## src/rtl/attn_dot_engine.sv

```systemverilog
// attn_dot_engine: streaming Q.K dot-product engine for the attention path.
// Operands arrive interleaved (Q first, then K). FEATURES products are summed
// per score. Each score is scaled by an arithmetic right shift, reduced to
// OUT_W bits and queued in a small output FIFO that carries a row-end marker.
// Optional feature macro: ATTN_SCORE_SAT_EN. When it is defined, the output
// reduction saturates. When it is undefined, the output reduction truncates
// (two's-complement wrap).
module attn_dot_engine #(
  parameter int DATA_W     = 8,
  parameter int FEATURES   = 4,
  parameter int ROW_LEN    = 4,
  parameter int SHIFT      = 8,
  parameter int OUT_W      = 9,
  parameter int FIFO_DEPTH = 2
) (
  input  logic              clk,
  input  logic              rst_n,
  input  logic [DATA_W-1:0] in_data,
  input  logic              in_vld,
  output logic              in_rdy,
  output logic [OUT_W-1:0]  out_data,
  output logic              out_vld,
  input  logic              out_rdy,
  output logic              out_last,
  output logic              busy
);

  localparam int ACC_W  = 2*DATA_W + $clog2(FEATURES);
  localparam int CNT_W  = (FEATURES > 1)   ? $clog2(FEATURES)   : 1;
  localparam int ROW_W  = (ROW_LEN > 1)    ? $clog2(ROW_LEN)    : 1;
  localparam int PTR_W  = (FIFO_DEPTH > 1) ? $clog2(FIFO_DEPTH) : 1;
  localparam int FCNT_W = $clog2(FIFO_DEPTH + 1);

  typedef enum logic [1:0] {GET_Q, GET_K, EMIT} state_t;

  state_t                   r_state;
  logic signed [DATA_W-1:0] r_q;
  logic signed [ACC_W-1:0]  r_acc;
  logic [CNT_W-1:0]         r_pair_cnt;
  logic [ROW_W-1:0]         r_row_cnt;

  logic [OUT_W:0]           r_mem [FIFO_DEPTH];
  logic [PTR_W-1:0]         r_wr_ptr;
  logic [PTR_W-1:0]         r_rd_ptr;
  logic [FCNT_W-1:0]        r_cnt;

  logic signed [2*DATA_W-1:0] w_prod;
  logic signed [ACC_W-1:0]    w_shift;
  logic [OUT_W-1:0]           w_score;
  logic                       w_last;
  logic                       w_full;
  logic                       w_push;
  logic                       w_pop;

  // Full-precision signed product. Both operands are signed, so the product
  // is sign-correct at 2*DATA_W bits.
  assign w_prod  = r_q * $signed(in_data);
  assign w_shift = r_acc >>> SHIFT;
  assign w_last  = (r_row_cnt == ROW_W'(ROW_LEN - 1));

`ifdef ATTN_SCORE_SAT_EN
  localparam logic signed [ACC_W-1:0] SMAX = ACC_W'((2**(OUT_W-1)) - 1);
  localparam logic signed [ACC_W-1:0] SMIN = ~SMAX;

  // Clamp the scaled accumulator to the signed OUT_W range.
  always_comb begin
    w_score = w_shift[OUT_W-1:0];
    if (w_shift > SMAX)      w_score = SMAX[OUT_W-1:0];
    else if (w_shift < SMIN) w_score = SMIN[OUT_W-1:0];
  end
`else
  logic w_unused_hi;
  // Keep only the low OUT_W bits. The upper bits are discarded on purpose.
  assign w_score     = w_shift[OUT_W-1:0];
  assign w_unused_hi = ^w_shift[ACC_W-1:OUT_W];
`endif

  assign w_full  = (r_cnt == FCNT_W'(FIFO_DEPTH));
  assign out_vld = (r_cnt != '0);
  assign w_pop   = out_vld && out_rdy;
  // A full FIFO blocks the push even when the head pops in the same cycle.
  assign w_push  = (r_state == EMIT) && !w_full;

  assign in_rdy   = (r_state != EMIT);
  assign busy     = (r_state != GET_Q) || (r_pair_cnt != '0);
  assign out_data = out_vld ? r_mem[r_rd_ptr][OUT_W-1:0] : '0;
  assign out_last = out_vld && r_mem[r_rd_ptr][OUT_W];

  function automatic logic [PTR_W-1:0] ptr_inc(input logic [PTR_W-1:0] p);
    return (p == PTR_W'(FIFO_DEPTH - 1)) ? '0 : p + 1'b1;
  endfunction

  // Operand FSM: collect Q/K pairs, accumulate, then emit one score.
  always_ff @(posedge clk) begin
    if (!rst_n) begin
      r_state    <= GET_Q;
      r_q        <= '0;
      r_acc      <= '0;
      r_pair_cnt <= '0;
      r_row_cnt  <= '0;
    end else begin
      case (r_state)
        GET_Q: if (in_vld) begin
          r_q     <= $signed(in_data);
          r_state <= GET_K;
        end
        GET_K: if (in_vld) begin
          r_acc      <= r_acc + ACC_W'(w_prod);
          r_pair_cnt <= r_pair_cnt + 1'b1;
          r_state    <= (r_pair_cnt == CNT_W'(FEATURES - 1)) ? EMIT : GET_Q;
        end
        EMIT: if (!w_full) begin
          r_acc      <= '0;
          r_pair_cnt <= '0;
          r_row_cnt  <= w_last ? '0 : r_row_cnt + 1'b1;
          r_state    <= GET_Q;
        end
        default: r_state <= GET_Q;
      endcase
    end
  end

  // FIFO pointers and occupancy. Reset discards all entries.
  always_ff @(posedge clk) begin
    if (!rst_n) begin
      r_wr_ptr <= '0;
      r_rd_ptr <= '0;
      r_cnt    <= '0;
    end else begin
      if (w_push) r_wr_ptr <= ptr_inc(r_wr_ptr);
      if (w_pop)  r_rd_ptr <= ptr_inc(r_rd_ptr);
      r_cnt <= r_cnt + FCNT_W'(w_push) - FCNT_W'(w_pop);
    end
  end

  // FIFO storage {last, score}. Contents are masked by out_vld, so no reset is needed.
  always_ff @(posedge clk) begin
    if (w_push) r_mem[r_wr_ptr] <= {w_last, w_score};
  end

endmodule

```

## config.mk

```make
export PLATFORM = asap7
export DESIGN_NAME = attn_dot_engine
export DESIGN_NICKNAME = d
export VERILOG_FILES = /design/src/rtl/attn_dot_engine.sv
export SDC_FILE = /design/constraint.sdc
export NUM_CORES = 1
export LEC_CHECK = 0
export ABC_AREA = 1
export BUFFER_PORTS_ARGS = -buffer_cell BUFx2_ASAP7_75t_R
export CAP_MARGIN = 20
export CORE_MARGIN = 1
export CORE_UTILIZATION = 61
export CORNER = TC
export DETAILED_ROUTE_END_ITERATION = 7
export PLACE_DENSITY = 0.79
export SETUP_SLACK_MARGIN = 40.0
export SLEW_MARGIN = 10
export SYNTH_ARGS = -nofsm -noshare
export SYNTH_HDL_FRONTEND = slang
export SYNTH_SLANG_ARGS = --single-unit
```

## constraint.sdc

```tcl
# times in ps, capacitances in fF
create_clock -name clk -period 1747 [get_ports clk]
set_clock_uncertainty 10 [all_clocks]
set_input_delay 262.05 -clock clk [delete_from_list [all_inputs] [get_ports clk]]
set_output_delay 262.05 -clock clk [all_outputs]
set_load 1 [all_outputs]
```

Word level (Yosys, flattened, before mapping)
Memories as Yosys holds them, arrays and structs flattened. A register that Yosys moved wholly into a read port is not among the register bits. Cells that the tools add are included.

$add $sub $neg: 7. Multiply operators: 1. Divide/modulo/power cells: 0. $lt $le $gt $ge: 0. Equal/unequal tests: 9. Shifts and indexed selects: 0. Muxes and demuxes: 18. Bitwise operators: 1. Reduce and logical (&&, ||, !) cells: 14.

Operators by type and width (number): 18-bit 2-to-1 mux (2); 18-bit case mux with 2 select lines (1); 18-bit by 16-bit adder with 18-bit output (1); 8-bit by 8-bit multiplier with 16-bit output (1); 2-bit 2-to-1 mux (6); 9-bit 2-to-1 mux (1); 2-bit equality test, second input constant (4); 2-bit inequality test, second input constant (4); 2-bit nonzero test (4); 1-bit 2-to-1 mux (6); 2-bit case mux with 3 select lines (1); 3-bit AND reduction (2); 2-bit by 1-bit adder with 2-bit output, second input constant (2); 2-bit case mux with 2 select lines (1); 2-bit AND reduction (2); 1-bit logical AND (3); 1-bit adder, second input constant (2); 2-bit by 1-bit adder with 2-bit output (1); 2-bit by 1-bit equality test with 1-bit output, second input constant (1); 2-bit zero test (1); 2-bit by 1-bit subtractor with 2-bit output (1); 1-bit zero test (1); 1-bit logical OR (1); 1-bit NOT (1).

Bits in registers: 36. Bits in latches: 0. Bits in writable memories: 20. Bits in read-only memories: 0. Input bits: 12. Output and inout port bits: 13. Logic and storage cells: 59. Memories kept: 1.

Memory list: r_mem (depth 2, bits a word 10, rd ports 1, clocked after memory_dff 1, write ports 1, line 42) `logic [OUT_W:0] r_mem [FIFO_DEPTH];`.

Depth between registers and ports, before layout
Gate-level depths: netlist (run 1).

Depth in word-level cells: 5. Mapped depth: 22.

Worst setup path after synthesis (run 1)
No wires, ideal clock.

Kind: input to register. From: input port in_data[1]. To: register r_acc[15]. Setup time: 21.5 ps. Arrival: 832.1 ps. Required time: 1715.5 ps. Path slack: 883.3 ps. Cell stages on the path: 21. Cells stage by stage: BUFx3 > NOR2x1 > INVx3 > NAND2x1 > BUFx2 > INVx1 > AO21x1 > FAx1 > INVx1 > FAx1 > INVx1 > FAx1 > XOR2x2 > AO21x1 > AND2x2 > NAND2x1 > OAI21x1 > AOI21x1 > AOI21x1 > OAI21x1 > AOI21x1.

Word-level cells in the longest chain between the ends: 4.

Ends and longest elaborated chain: from (decl) (line 18) `input logic [DATA_W-1:0] in_data,`; 8-bit by 8-bit multiplier with 16-bit output (line 57) `assign w_prod = r_q * $signed(in_data);`; 18-bit by 16-bit adder with 18-bit output (line 108) `r_acc <= r_acc + ACC_W'(w_prod);`; 18-bit 2-to-1 mux (line 107) `GET_K: if (in_vld) begin`; 18-bit case mux with 2 select lines (line 102) `case (r_state)`; to (signal assigned) (line 108); to (decl) (line 38) `logic signed [ACC_W-1:0] r_acc;`.

No other way between the ends. The select of a mux whose other input is x is not followed. A chain may end at the register's enable or synchronous reset.

Final worst setup path (run 1)
From: input port in_data[1]. To: register r_acc[16].

The elaborated chain is that of the path after synthesis.

==> flow_results.org, run 1 <==
** Synthesis
- After synthesis, the mean cell area works out to 0.1168 um2.
- Mapped cell area :: 80.03 um2
- Most common cell in the netlist :: INVx1_ASAP7_75t_R
- For this run, the number of Yosys warnings is 1.
- Leading register cell type out of synthesis :: DFFHQNx1_ASAP7_75t_R
- Ranked by total cell area, the synthesized netlist is headed by DFFHQNx1_ASAP7_75t_R (20%), FAx1_ASAP7_75t_R (16%), NAND2x1_ASAP7_75t_R (9.8%), XOR2x2_ASAP7_75t_R (8.6%), INVx1_ASAP7_75t_R (7.5%).
- Synth top area share :: 20.40%
- Leading post-synthesis cells by instance count :: INVx1_ASAP7_75t_R (137), NAND2x1_ASAP7_75t_R (90), NOR2x1_ASAP7_75t_R (64)
- Post-synthesis sequential area ratio :: 20.40%
- Synthesis produced a netlist whose cell count is 685.
- Syn_nets :: 758
- Synth area leader :: DFFHQNx1_ASAP7_75t_R
- In this run, distinct cell masters in the synthesized netlist total 38.
- For this run, asynchronously set or reset flops after synthesis account for 0%.
- After synthesis the netlist holds a flip-flop and latch count of 56.

** Drt
- In the routed layout, each cell is associated on average with a via count of 6.549.
- First-pass detailed-route iteration total :: 4
- Summed over all nets, wire length on M4 after detailed routing comes to 86 um.
- The final route contains 5082 vias.
- In this run the remaining antenna-violating nets after routing total 0.
- For this run, design rule violations remaining after detail routing come to 0.
- DRT M2 WL :: 480 um
- M3 wire length :: 747 um
- Initial DRC count :: 88
- Dividing the detail-routed wire length by the instance count gives 1.728 um.
- Wires add up to 1341 um.
- Routed signal wires occupy layers up through M5.

** CTS
- Sink Count :: 56
- Clock transition time at the flip-flop clock pins of the worst setup and hold paths :: 31 ps
- Once the clock tree was built, the resizer swapped 0 gates to a different size.
- Clock Root Buffer :: BUFx4_ASAP7_75t_R
- Number of setup buffers added after CTS :: 0
- The clock tree synthesis step divided the H-tree into 2 levels.
- The number of clock buffers added by TritonCTS is 5.
- The clock passes through at most 2 buffers.
- CTS tree :: done
- Insertion delay to the later sink of the worst-skew pair :: 62 ps
- The number of hold buffers added after CTS was 0.

** Place
- Buffers on Ports :: 24
- Routability-driven placement congestion ratio :: 0.5514
- Estimated wirelength of the detail-placed design :: 1126 um
- Prior to clock tree synthesis, the placed netlist has a worst setup slack of 821.2 ps.

** Power
- IR analysis of the VDD net gives a maximum drop of 0.9214 mV.
- The internal power of the cells totals 0.1104 mW.
- Switching part of the total :: 47.40%
- Combinational share of power :: 69.0%
- Post-route total power :: 0.2100 mW
- Switching pwr :: 0.09954 mW
- For this design the ratio of total power to cell area is 2547 nW/um2.
- Sequential cells account for 21.7% of the total power.
- For this design the static power due to leakage is 69.23 nW.
- The share of total power dissipated in the clock network is 9.3%.

** STA
- Setup repair after global routing missed its margin :: no
- FMAX :: 1.158 GHz
- The final critical path takes up 49.43% of the cycle.
- After routing, the total negative slack on setup checks comes to 0 ps.
- Max Transition Viols Final :: 0
- Final count of hold timing violations :: 0
- Worst Tran Pin Value :: 175.8 ps
- For the finished layout, the period the worst path requires is 863.5 ps.
- Setup WS post-layout :: 883.5 ps
- Count of final setup violators :: 0
- Worst slew slack as a fraction of its limit :: 45.07%

** Status
- Status :: completed

** Worst setup path
- The worst register-to-register path ends at r_acc[16]$_SDFFE_PN0P_.
- Tracing the worst setup path back leads to its startpoint at in_data[1].
- The worst register-to-register path has a depth of 20.
- The worst setup path is launched from an input port.
- The worst setup path is captured at a flop.
- Launch instance of the worst register-to-register path :: r_q[3]$_SDFFE_PN0P_
- Startpoint-to-endpoint class of the critical path :: input port to flop
- Maximum fanout along the worst path :: 12
- End point of the critical path :: r_acc[16]$_SDFFE_PN0P_
- Crit path arrival time :: 900 ps
- Data required time of the worst path :: 1783 ps
- Across all register-to-register paths, the minimum setup slack is 1036 ps.

** Layout
- Post-layout nets :: 764
- Count of antenna diodes in the layout :: 0
- Count of fill cells added during filler insertion :: 736
- For this run, the share of the core covered by cells in the final layout is 63.82%.
- Layout-stage area growth over the synthesis result :: 3.042%
- Cells with a size suffix above 1 make up 24.86% of the layout.

** Global route
- The via count of the first global-routing pass is 5145.
- Largest net degree at the start of global routing :: 26
- Overall overflow remaining after global route :: 0
- Global routing consumed, over all layers together, 9.824% of the routing resources.
- Wire length of the first global-routing pass :: 2319 um

** Floorplan
- After floorplanning, the core was sized to cover 129.2 um2.
- Y dimension of the die :: 13.45 um
- From left edge to right edge, the die measures 13.45 um.
- Pin placement for this block handled 25 I/O pins.
- Area enclosed by the die boundary :: 181.0 um2
- Once the floorplan was initialized, standard cells occupied 61.94% of the core.
- Cell Rows :: 42

** Min path
- In this run the worst hold path is classified as flop to flop.
- Startpoint of the tightest hold check path :: r_mem[1][7]$_DFFE_PP_

** Job
- Max_cap viols :: 0
-- metal layers --
layer / GRT usage, % / vias up
M4: 1.598 / 25
M1: - / 1956
M3: 22.16 / 200
M2: 21.33 / 2901
M6: 0 / 0
M7: 0 / -
M5: 2.181 / 0
-- area by class of cell --
cell class	count	area [um2]	area share, %
multi-input cells	457	54.30	65.84
flip-flops and latches	56	16.33	19.80
inverters	147	6.838	8.292
well taps	84	2.449	2.970
repair buffers	24	1.750	2.122
clock buffers	6	0.6269	0.7603
clock inverters	2	0.1750	0.2122
-- cell usage in the layout, fill, tap and decap left out, types with 11 or more instances in the layout --
cell type,count
OA211x2_ASAP7_75t_R,20
BUFx2_ASAP7_75t_R,24
INVx1_ASAP7_75t_R,137
XOR2x2_ASAP7_75t_R,43
AND3x1_ASAP7_75t_R,11
DFFHQNx1_ASAP7_75t_R,56
AND2x2_ASAP7_75t_R,29
FAx1_ASAP7_75t_R,61
NOR2x1_ASAP7_75t_R,64
NAND2x1_ASAP7_75t_R,90
AO21x1_ASAP7_75t_R,31
AOI21x1_ASAP7_75t_R,23
OAI21x1_ASAP7_75t_R,19
OA21x2_ASAP7_75t_R,23
-- worst max-delay path, cell delays in order --
cell                 delay (ps)
BUFx2_ASAP7_75t_R            30
NOR2x1_ASAP7_75t_R           29
INVx3_ASAP7_75t_R            15
NAND2x1_ASAP7_75t_R          56
INVx1_ASAP7_75t_R            44
AO21x1_ASAP7_75t_R           38
FAx1_ASAP7_75t_R             42
INVx1_ASAP7_75t_R            17
FAx1_ASAP7_75t_R             40
INVx1_ASAP7_75t_R            21
FAx1_ASAP7_75t_R             74
XOR2x2_ASAP7_75t_R           49
AND2x2_ASAP7_75t_R           23
NOR2x1_ASAP7_75t_R           22
AND2x2_ASAP7_75t_R           31
NAND2x1_ASAP7_75t_R          13
OAI21x1_ASAP7_75t_R          20
AO21x1_ASAP7_75t_R           29
NAND2x1_ASAP7_75t_R          12
NAND2x1_ASAP7_75t_R          11
AOI21x1_ASAP7_75t_R          13
-- worst min-delay path by stage --
stage	slack, ps	depth (start not counted)	end
2_1_floorplan	52	2	r_mem[1][9]$_DFFE_PP_
3_3_place_gp	53	2	r_mem[1][9]$_DFFE_PP_
3_5_place_dp	56	2	r_mem[1][1]$_DFFE_PP_
4_1_cts	55	2	r_mem[1][4]$_DFFE_PP_
5_1_grt	57	2	r_mem[1][9]$_DFFE_PP_
6_report	55	2	r_mem[1][7]$_DFFE_PP_
-- power groups by stage --
| stage | Combinational [mW] | Sequential, mW | Clock (mW) |
|---|---|---|---|
| 2_1_floorplan | 0.136 | 0.0460 | 0 |
| 3_3_place_gp | 0.144 | 0.0473 | 0 |
| 5_1_grt | 0.152 | 0.0458 | 0.0210 |
| 3_5_place_dp | 0.145 | 0.0473 | 0 |
| 6_report | 0.145 | 0.0456 | 0.0195 |
| 4_1_cts | 0.146 | 0.0456 | 0.0198 |
-- cell families (layout without fill, tap and decap cells) --
group	after synthesis	after routing	share of synthesized area, %
and+or+nand+nor	214	214	24.18
buffers and inverters	172	179	11.75
AOI/OAI and AO/OA	128	128	17.27
adders and majority gates	63	63	15.89
DFF	56	56	20.40
xor gates and xnor gates	52	52	10.51
-- per-stage QoR --
step	instances	hold WS, ps	instance area [um2]
3_3_place_gp	768	52.82	81.66
4_1_cts	776	54.89	82.46
2_1_floorplan	685	51.58	80.03
6_report	776	54.97	82.46
3_5_place_dp	768	55.52	81.66
5_1_grt	776	56.87	82.46
-- registers in the layout (all words and copies together), names as in the netlist, named ones only --
signal	flops
r_q	8
r_acc	17
r_cnt	2
r_pair_cnt	2
r_rd_ptr	1
r_row_cnt	2
r_mem	20
r_state	2
r_wr_ptr	1
Note: power is estimated with default switching activity, not from simulation.
==> run 2, diff against run 1 <==
--- a/config.mk
+++ b/config.mk
@@ -9,10 +9,10 @@
 export BUFFER_PORTS_ARGS = -buffer_cell BUFx2_ASAP7_75t_R
 export CAP_MARGIN = 20
 export CORE_MARGIN = 1
-export CORE_UTILIZATION = 61
+export CORE_UTILIZATION = 57
 export CORNER = TC
 export DETAILED_ROUTE_END_ITERATION = 7
-export PLACE_DENSITY = 0.79
+export PLACE_DENSITY = 0.78
 export SETUP_SLACK_MARGIN = 40.0
 export SLEW_MARGIN = 10
 export SYNTH_ARGS = -nofsm -noshare
==> constraint.sdc (replaced) <==
# times in ps, capacitances in fF
create_clock -name clk -period 780 [get_ports clk]
set_clock_uncertainty 10 [all_clocks]
set_input_delay 117 -clock clk [delete_from_list [all_inputs] [get_ports clk]]
set_output_delay 117 -clock clk [all_outputs]
set_load 1 [all_outputs]
==> run 2 against run 1 <==
Against the previous run:
- hold slack got worse by 1.3 ps
- clock power increased by 120%
- sequential share of layout area is 0.13 points lower
==> flow_results.org, run 2 (synthesis gave the netlist of run 1 again) <==
** Global route
- Via count of the first global-routing pass :: 4922 (-4.3%)
- Overall overflow remaining after global route :: 0 (unchanged)
- The total track usage is 8.858% (-0.97 points).
- The wire length of the first global-routing pass was 2249 um (-3.0%).
- Most used routing layer in global routing :: M2
- The M4 layer usage reported by global route is 1.805% (+0.21 points).
- The global-route M3 utilization was 18.50% (-3.7 points).
- The pin count of the biggest net entering global routing came to 26 (unchanged).
- Global routing M2 resource utilization :: 21.15% (-0.18 points)

** Power
- The share of total power consumed by net switching is 47.50% (+0.10 points).
- Combinational share of power :: 69.0% (about the same)
- Power per Cell Area :: 5669 nW/um2 (+120%)
- Clock group share of total power :: 9.3% (about the same)
- Maximum ir drop on the vdd rail :: 1.974 mV (+110%)
- Leak pwr :: 70.05 nW (+1.2%)
- Share of total power in sequential cells :: 21.7% (about the same)
- The post-route total power is 0.4706 mW (+120%).
- The reported net switching power came to 0.2235 mW (+120%).
- Cell-internal power :: 0.2470 mW (+120%)

** CTS
- The number of buffers inserted by hold repair at cts is 0 (unchanged).
- CTS tree :: done
- The sink count of the clock tree was 56 (unchanged).
- Cts repair resizes :: 0 (unchanged)
- The clock-pin transition on the worst setup and hold timing paths came to 33 ps (+2 ps).
- Insertion delay to the later sink of the worst-skew pair :: 63 ps (about the same)
- The maximum clock insertion buffer count is 2 (unchanged).
- The number of buffers inserted by post-CTS setup repair is 0 (unchanged).
- Number of levels the H-tree was split into :: 2 (unchanged)
- TritonCTS Buffers :: 5 (unchanged)
- Clock Root Buffer :: BUFx4_ASAP7_75t_R

** Worst setup path
- For this design, the slowest cell found on the critical path is DFFHQNx1_ASAP7_75t_R.
- Kind of capture point of the worst setup path :: flop
- Kind of cell adding the most delay to the critical path :: adder cells
- Walking the worst path, the cells encountered are INVx1, NAND2x1, FAx1, INVx1, FAx1, AND2x2, FAx1, INVx1, XOR2x2, FAx1, FAx1, INVx1, FAx1, NAND2x1, AO21x1, OAI21x1, AO21x1, NAND2x1, NAND2x1, AOI21x1.
- The cell that appears most often on the critical path is FAx1_ASAP7_75t_R.
- Maximum fanout along the worst path :: 5 (-7)
- The biggest cell delay along the critical path is 77 ps (+3 ps).
- Crit path buf inv count :: 4 (-1)
- Crit path arrival time :: 743 ps (-157 ps)
- The worst setup path is launched from a flop.
- The setup path with the least slack is of type flop to flop.
- Data required time of the worst path :: 816 ps (-967 ps)

** Place
- Estimated wirelength of the detail-placed design :: 1141 um (+1.3%)
- The number of input and output port buffers inserted came to 24 (unchanged).
- Routability-driven placement congestion ratio :: 0.5562 (+0.87%)
- Placed Cells incl. Taps :: 775 (+0.91%)

** Job
- Max_cap viols :: 0 (unchanged)

** Layout
- From synthesis to final layout, the design area changed by 3.716%.
- The net total in the final layout is 769 (+0.65%).
- Final cell count without fillers :: 783 (+0.90%)
- In the final layout, the registers with the most flip-flops are r_mem x20, r_acc x17, r_q x8.
- The number of inserted filler cells in the final layout is 691 (-6.1%).
- In the layout the commonest cells are INVx1_ASAP7_75t_R (136), NAND2x1_ASAP7_75t_R (90), NOR2x1_ASAP7_75t_R (64).
- The share of layout cells above drive strength 1 is 25.54% (+0.68 points).
- Count of antenna diodes in the layout :: 0 (unchanged)
- Flip-flop count of the largest register, all copies and words added :: 20 (unchanged)
- Leaving out fill and tap cells, the most frequent cell in the layout is INVx1_ASAP7_75t_R.
- Register with the most flip-flops :: r_mem

** STA
- Max Transition Viols Final :: 0 (unchanged)
- The worst path in the final design needs a cycle of 706.4 ps, including I/O delays and setup.
- Based on the critical path, the design can be clocked at up to 1.416 GHz.
- Worst Tran Pin Value :: 167.4 ps (-8.395 ps)
- Count of final setup violators :: 0 (unchanged)
- Summed negative setup slack over all endpoints :: 0 ps (unchanged)
- Final count of hold timing violations :: 0 (unchanged)
- Setup repair after global routing missed its margin :: no
- Period utilisation layout :: 90.56%
- Worst slew slack as a fraction of its limit :: 47.69% (+2.6 points)

** Floorplan
- Cell Rows :: 43 (+2.4%)
- Width of the die :: 13.85 um (+2.9%)
- The core footprint is 136.7 um2 (+5.8%).
- The initial core utilization was 58.56% (-3.4 points).
- The floorplan die height is 13.85 um (+2.9%).
- Top-level port count :: 25 (unchanged)
- The overall die area was 191.8 um2 (+6.0%).

** Drt
- First-pass detailed-route iteration total :: 4 (unchanged)
- The count of nets left with antenna violations after detail routing came to 0 (unchanged).
- Initial DRC count :: 92 (+4.5%)
- Total length of routed wires :: 1313 um (-2.1%)
- The routed via count divided by cell count was 6.484 (-0.99%).
- Wire length per cell :: 1.677 um (-3.0%)
- DRC :: 0 (unchanged)
- The total number of vias came to 5077 (-0.098%).

** Status
- Status :: completed

** Min path
- The worst hold path belongs to the class flop to flop.
[run 2: cell count changes in the layout (fill, tap and decap cells not counted), sizes merged]
| cell | change |
|---|---|
| BUF | +5 |
[run 2: metal layers]
layer	wire length [um]	part of all wire [%]
M2	524	40
M3	668	51
M4	100	7.6
M5	19	1.4
M6	0	0
M7	0	0
[run 2: final timing paths]
kind	from	to	slack, ps	cells past startpoint
setup / recovery	r_q[3]$_SDFFE_PN0P_	r_acc[16]$_SDFFE_PN0P_	74	20
hold reg to reg	r_mem[1][9]$_DFFE_PP_	r_mem[1][9]$_DFFE_PP_	54	2
setup reg to reg	r_q[3]$_SDFFE_PN0P_	r_acc[16]$_SDFFE_PN0P_	74	20
hold / removal	r_mem[1][9]$_DFFE_PP_	r_mem[1][9]$_DFFE_PP_	54	2
[run 2: worst register-to-register path: cells and delay by family (launching register included)]
kind	cells	stage delay (ps)
AO/OA/AOI/OAI	4	89
XOR/XNOR	1	32
adder cells (fa/ha/maj)	6	263
buffers and inverters	4	107
flip-flops	1	77
AND/OR/NAND/NOR	5	112
[run 2: cell type report]
cell class	instances	area [um2]	area share, %
sequential	56	16.33	19.67
inverter	147	6.853	8.256
timing repair buffer	29	2.245	2.705
clock inverter	2	0.1895	0.2284
multi-input combinational	457	54.30	65.41
tap	86	2.508	3.021
clock buffer	6	0.5832	0.7026
[run 2: stage by stage]
step           util (%)  area (um2)  setup slack (ps)  hold WS, ps
3_5_place_dp      60.16       82.22             24.25        55.02
4_1_cts           60.72       82.99             73.13        54.30
5_1_grt           60.73       83.00             41.05        56.45
6_report          60.73       83.00             73.60        53.64
2_1_floorplan         -       80.03             61.38        51.58
3_3_place_gp      60.16       82.22             34.55        52.95
[run 2: power by group through the flow]
stage               sequential, mW  combinational, mW  clock [mW]
detailed placement           0.106              0.325           0
finish                       0.102              0.325      0.0438
CTS                          0.102              0.325      0.0440
global route                 0.103              0.341      0.0468
floorplan                    0.103              0.305           0
global placement             0.106              0.320           0
==> run 3, diff against run 2 <==
--- a/config.mk
+++ b/config.mk
@@ -13,6 +13,7 @@
 export CORNER = TC
 export DETAILED_ROUTE_END_ITERATION = 7
 export PLACE_DENSITY = 0.78
+export RECOVER_POWER = 100
 export SETUP_SLACK_MARGIN = 40.0
 export SLEW_MARGIN = 10
 export SYNTH_ARGS = -nofsm -noshare
==> run 3 against run 2 <==
Against the previous run:
- clock power is essentially flat
- hold slack did not move
- flip-flop and latch count unchanged
- largest power group unchanged
==> flow_results.org, run 3 (synthesis gave the netlist of run 1 again) <==
** Status
- Status :: completed

** Worst setup path
- The cell that appears most often on the critical path is FAx1_ASAP7_75t_R.
- CP startpoint kind :: flop
- The startpoint identified for the worst register-to-register timing path is r_q[3]$_SDFFE_PN0P_.
- The worst path buffer plus inverter count was 4 (unchanged).
- Data required time of the worst path :: 816 ps (about the same)
- The biggest cell delay along the critical path is 77 ps (about the same).
- The worst-case reg-to-reg path depth was 20 (unchanged).
- STA classifies the critical path endpoint as a flop.
- The critical-path maximum fanout came to 5 (unchanged).
- Flop-to-flop setup slack :: 74 ps (about the same)
- The instance count on the critical path came to 20 (unchanged).
- Highest-delay cell along the critical path :: DFFHQNx1_ASAP7_75t_R
- The critical path is of the flop to flop type.
- The endpoint arrival time on the critical path was 743 ps (about the same).
- Critical path cell sequence :: INVx1, NAND2x1, FAx1, INVx1, FAx1, AND2x2, FAx1, INVx1, XOR2x2, FAx1, FAx1, INVx1, FAx1, NAND2x1, AO21x1, OAI21x1, AO21x1, NAND2x1, NAND2x1, AOI21x1
- Endpoint of the worst-slack reg-to-reg timing path :: r_acc[16]$_SDFFE_PN0P_
- Kind of cell adding the most delay to the critical path :: adder cells

** Drt
- The count of unresolved DRC violations after routing is 0 (unchanged).
- The total number of vias came to 5077 (unchanged).
- M3 wire length :: 668 um (unchanged)
- The routed via count divided by cell count came to 6.484 (unchanged).
- Total length of routed wires :: 1313 um (unchanged)
- Wire length per cell :: 1.677 um (unchanged)
- The routed length on M2 came to 524 um (unchanged).
- First-pass detailed-route iteration total :: 4 (unchanged)
- The detailed router's first-iteration violation count was 92 (unchanged).
- The count of nets left with antenna violations after detail routing was 0 (unchanged).
- The total M4 wirelength after detailed routing is 100 um (unchanged).

** Global route
- Via count of the first global-routing pass :: 4922 (unchanged)
- Overall overflow remaining after global route :: 0 (unchanged)
- Wire length of the first global-routing pass :: 2249 um (unchanged)
- The pin count of the biggest net entering global routing is 26 (unchanged).
- Global router's overall resource usage :: 8.858% (unchanged)

** Layout
- Largest registers :: r_mem x20, r_acc x17, r_q x8
- Commonest non-fill, non-tap cells in the layout :: INVx1_ASAP7_75t_R (137), NAND2x1_ASAP7_75t_R (90), NOR2x1_ASAP7_75t_R (64)
- The net total in the final layout was 769 (unchanged).
- Layout cell share with drive strength beyond 1 :: 25.39% (-0.14 points)
- The register with the most flip-flops in the final layout is r_mem.
- Leaving out fill and tap cells, the most frequent cell in the layout is INVx1_ASAP7_75t_R.
- Layout-stage area growth over the synthesis result :: 3.698% (about the same)
- Flip-flop count of the largest register, all copies and words added :: 20 (unchanged)
- The utilization of the core after routing was 60.72% (about the same).
- Count of antenna diodes in the layout :: 0 (unchanged)

** Power
- The maximum vdd ir drop is 1.974 mV (unchanged).
- Power per Cell Area :: 5670 nW/um2 (about the same)
- Leak pwr :: 70.00 nW (about the same)
- Post-route total power :: 0.4706 mW (about the same)

** STA
- Summed negative setup slack over all endpoints :: 0 ps (unchanged)
- Max Transition Viols Final :: 0 (unchanged)
- Count of final setup violators :: 0 (unchanged)
- The ratio of final minimum period to clock period is 90.56% (unchanged).
- Setup WS post-layout :: 73.60 ps (unchanged)
- Post-layout minimum cycle time :: 706.4 ps (unchanged)
- Setup repair after global routing left no endpoint under its margin.
- The count of endpoints failing hold in the final timing report is 0 (unchanged).
- Worst slew slack as a fraction of its limit :: 47.69% (unchanged)
- FMAX :: 1.416 GHz (unchanged)
- The slew at the pin closest to its max-slew limit was 167.4 ps (unchanged).

** Place
- The last weighted congestion value of the routability-driven placer was 0.5562 (unchanged).
- The pre-CTS setup slack came to 24.25 ps (unchanged).
- Estimated wirelength of the detail-placed design :: 1141 um (unchanged)
- Buffers on Ports :: 24 (unchanged)

** Min path
- The cell count of the worst hold path was 2 (unchanged).
- For hold timing, the worst endpoint is r_mem[1][9]$_DFFE_PP_.
- Startpoint of the tightest hold check path :: r_mem[1][9]$_DFFE_PP_
- Tightest Hold Check Type :: flop to flop

** Floorplan
- Width of the die :: 13.85 um (unchanged)
- The I/O pin total was 25 (unchanged).
- The row count was 43 (unchanged).
- Area enclosed by the die boundary :: 191.8 um2 (unchanged)
- Core area :: 136.7 um2 (unchanged)
- The initial core utilization is 58.56% (unchanged).
- The floorplan die height is 13.85 um (unchanged).

** CTS
- The clock network latency to the later pin of the worst-skew pair was 63 ps (about the same).
- Number of levels the H-tree was split into :: 2 (unchanged)
- TritonCTS built the clock tree.
- Maximum buffer depth of the clock tree :: 2 (unchanged)
- The number of buffers inserted by hold repair at cts is 0 (unchanged).
- The sink count of the clock tree was 56 (unchanged).
- The number of buffers inserted by post-CTS setup repair was 0 (unchanged).
- The number of clock buffers inserted by TritonCTS came to 5 (unchanged).
- Clock tree synthesis selected as its root buffer the cell BUFx4_ASAP7_75t_R.
- Cts repair resizes :: 0 (unchanged)
- The clock-pin transition on the worst setup and hold timing paths is 33 ps (about the same).

** Job
- The number of maximum-capacitance constraint violations is 0 (unchanged).
==> run 3: changes by cell type in the layout (fill, tap and decap cells not counted) <==
cell,change
INVx1_ASAP7_75t_R,+1
INVx2_ASAP7_75t_R,-1
==> run 3: worst max-delay path by stage <==
stage	startpoint	to	slack (ps)
floorplan	in_data[1]	r_acc[15]$_SDFFE_PN0P_	61
global placement	in_data[0]	r_acc[16]$_SDFFE_PN0P_	35
detailed placement	in_data[0]	r_acc[16]$_SDFFE_PN0P_	24
CTS	r_q[3]$_SDFFE_PN0P_	r_acc[16]$_SDFFE_PN0P_	73
global route	r_q[3]$_SDFFE_PN0P_	r_acc[16]$_SDFFE_PN0P_	41
finish	r_q[3]$_SDFFE_PN0P_	r_acc[16]$_SDFFE_PN0P_	74
==> run 3: worst reg2reg max path: stages (launching register included) <==
cell and delay (ps):
DFFHQNx1_ASAP7_75t_R 77, INVx1_ASAP7_75t_R 43, NAND2x1_ASAP7_75t_R 23, FAx1_ASAP7_75t_R 57, INVx1_ASAP7_75t_R 19, FAx1_ASAP7_75t_R 67, AND2x2_ASAP7_75t_R 40, FAx1_ASAP7_75t_R 50
INVx1_ASAP7_75t_R 21, XOR2x2_ASAP7_75t_R 32, FAx1_ASAP7_75t_R 30, FAx1_ASAP7_75t_R 25, INVx1_ASAP7_75t_R 24, FAx1_ASAP7_75t_R 33, NAND2x1_ASAP7_75t_R 26, AO21x1_ASAP7_75t_R 27
OAI21x1_ASAP7_75t_R 20, AO21x1_ASAP7_75t_R 28, NAND2x1_ASAP7_75t_R 12, NAND2x1_ASAP7_75t_R 11, AOI21x1_ASAP7_75t_R 13
==> run 3: layout make-up <==
cell class	instances	area, um2
clock buffers	6	0.5832
clock inverters	2	0.1895
fillers	692	53.68
inverters	147	6.838
multi-input cells	457	54.30
flip-flops and latches	56	16.33
well taps	86	2.508
repair buffers	29	2.245
==> run 3: metal layers <==
| metal | vias up | global-route usage, % | part of all wire [%] |
|---|---|---|---|
| M1 | 1967 | - | - |
| M2 | 2860 | 21.15 | 40 |
| M3 | 229 | 18.50 | 51 |
| M4 | 19 | 1.805 | 7.6 |
| M5 | 2 | 1.498 | 1.4 |
| M6 | 0 | 0 | 0 |
| M7 | - | 0 | 0 |
==> run 3: through the flow <==
step                      hold WS, ps  instance area [um2]  instances
after CTS                       54.30                82.99        783
final                           53.64                82.99        783
after global placement          52.95                82.22        775
after floorplan                 51.58                80.03        685
after detailed placement        55.02                82.22        775
after global routing            56.45                82.99        783
==> run 3: where the power goes <==
group          total (mW)  switching [mW]  internal, mW  leakage [nW]
clock network      0.0438          0.0293        0.0145         0.895
registers           0.102         0.00857        0.0936          12.3
logic               0.325           0.186         0.139          56.8
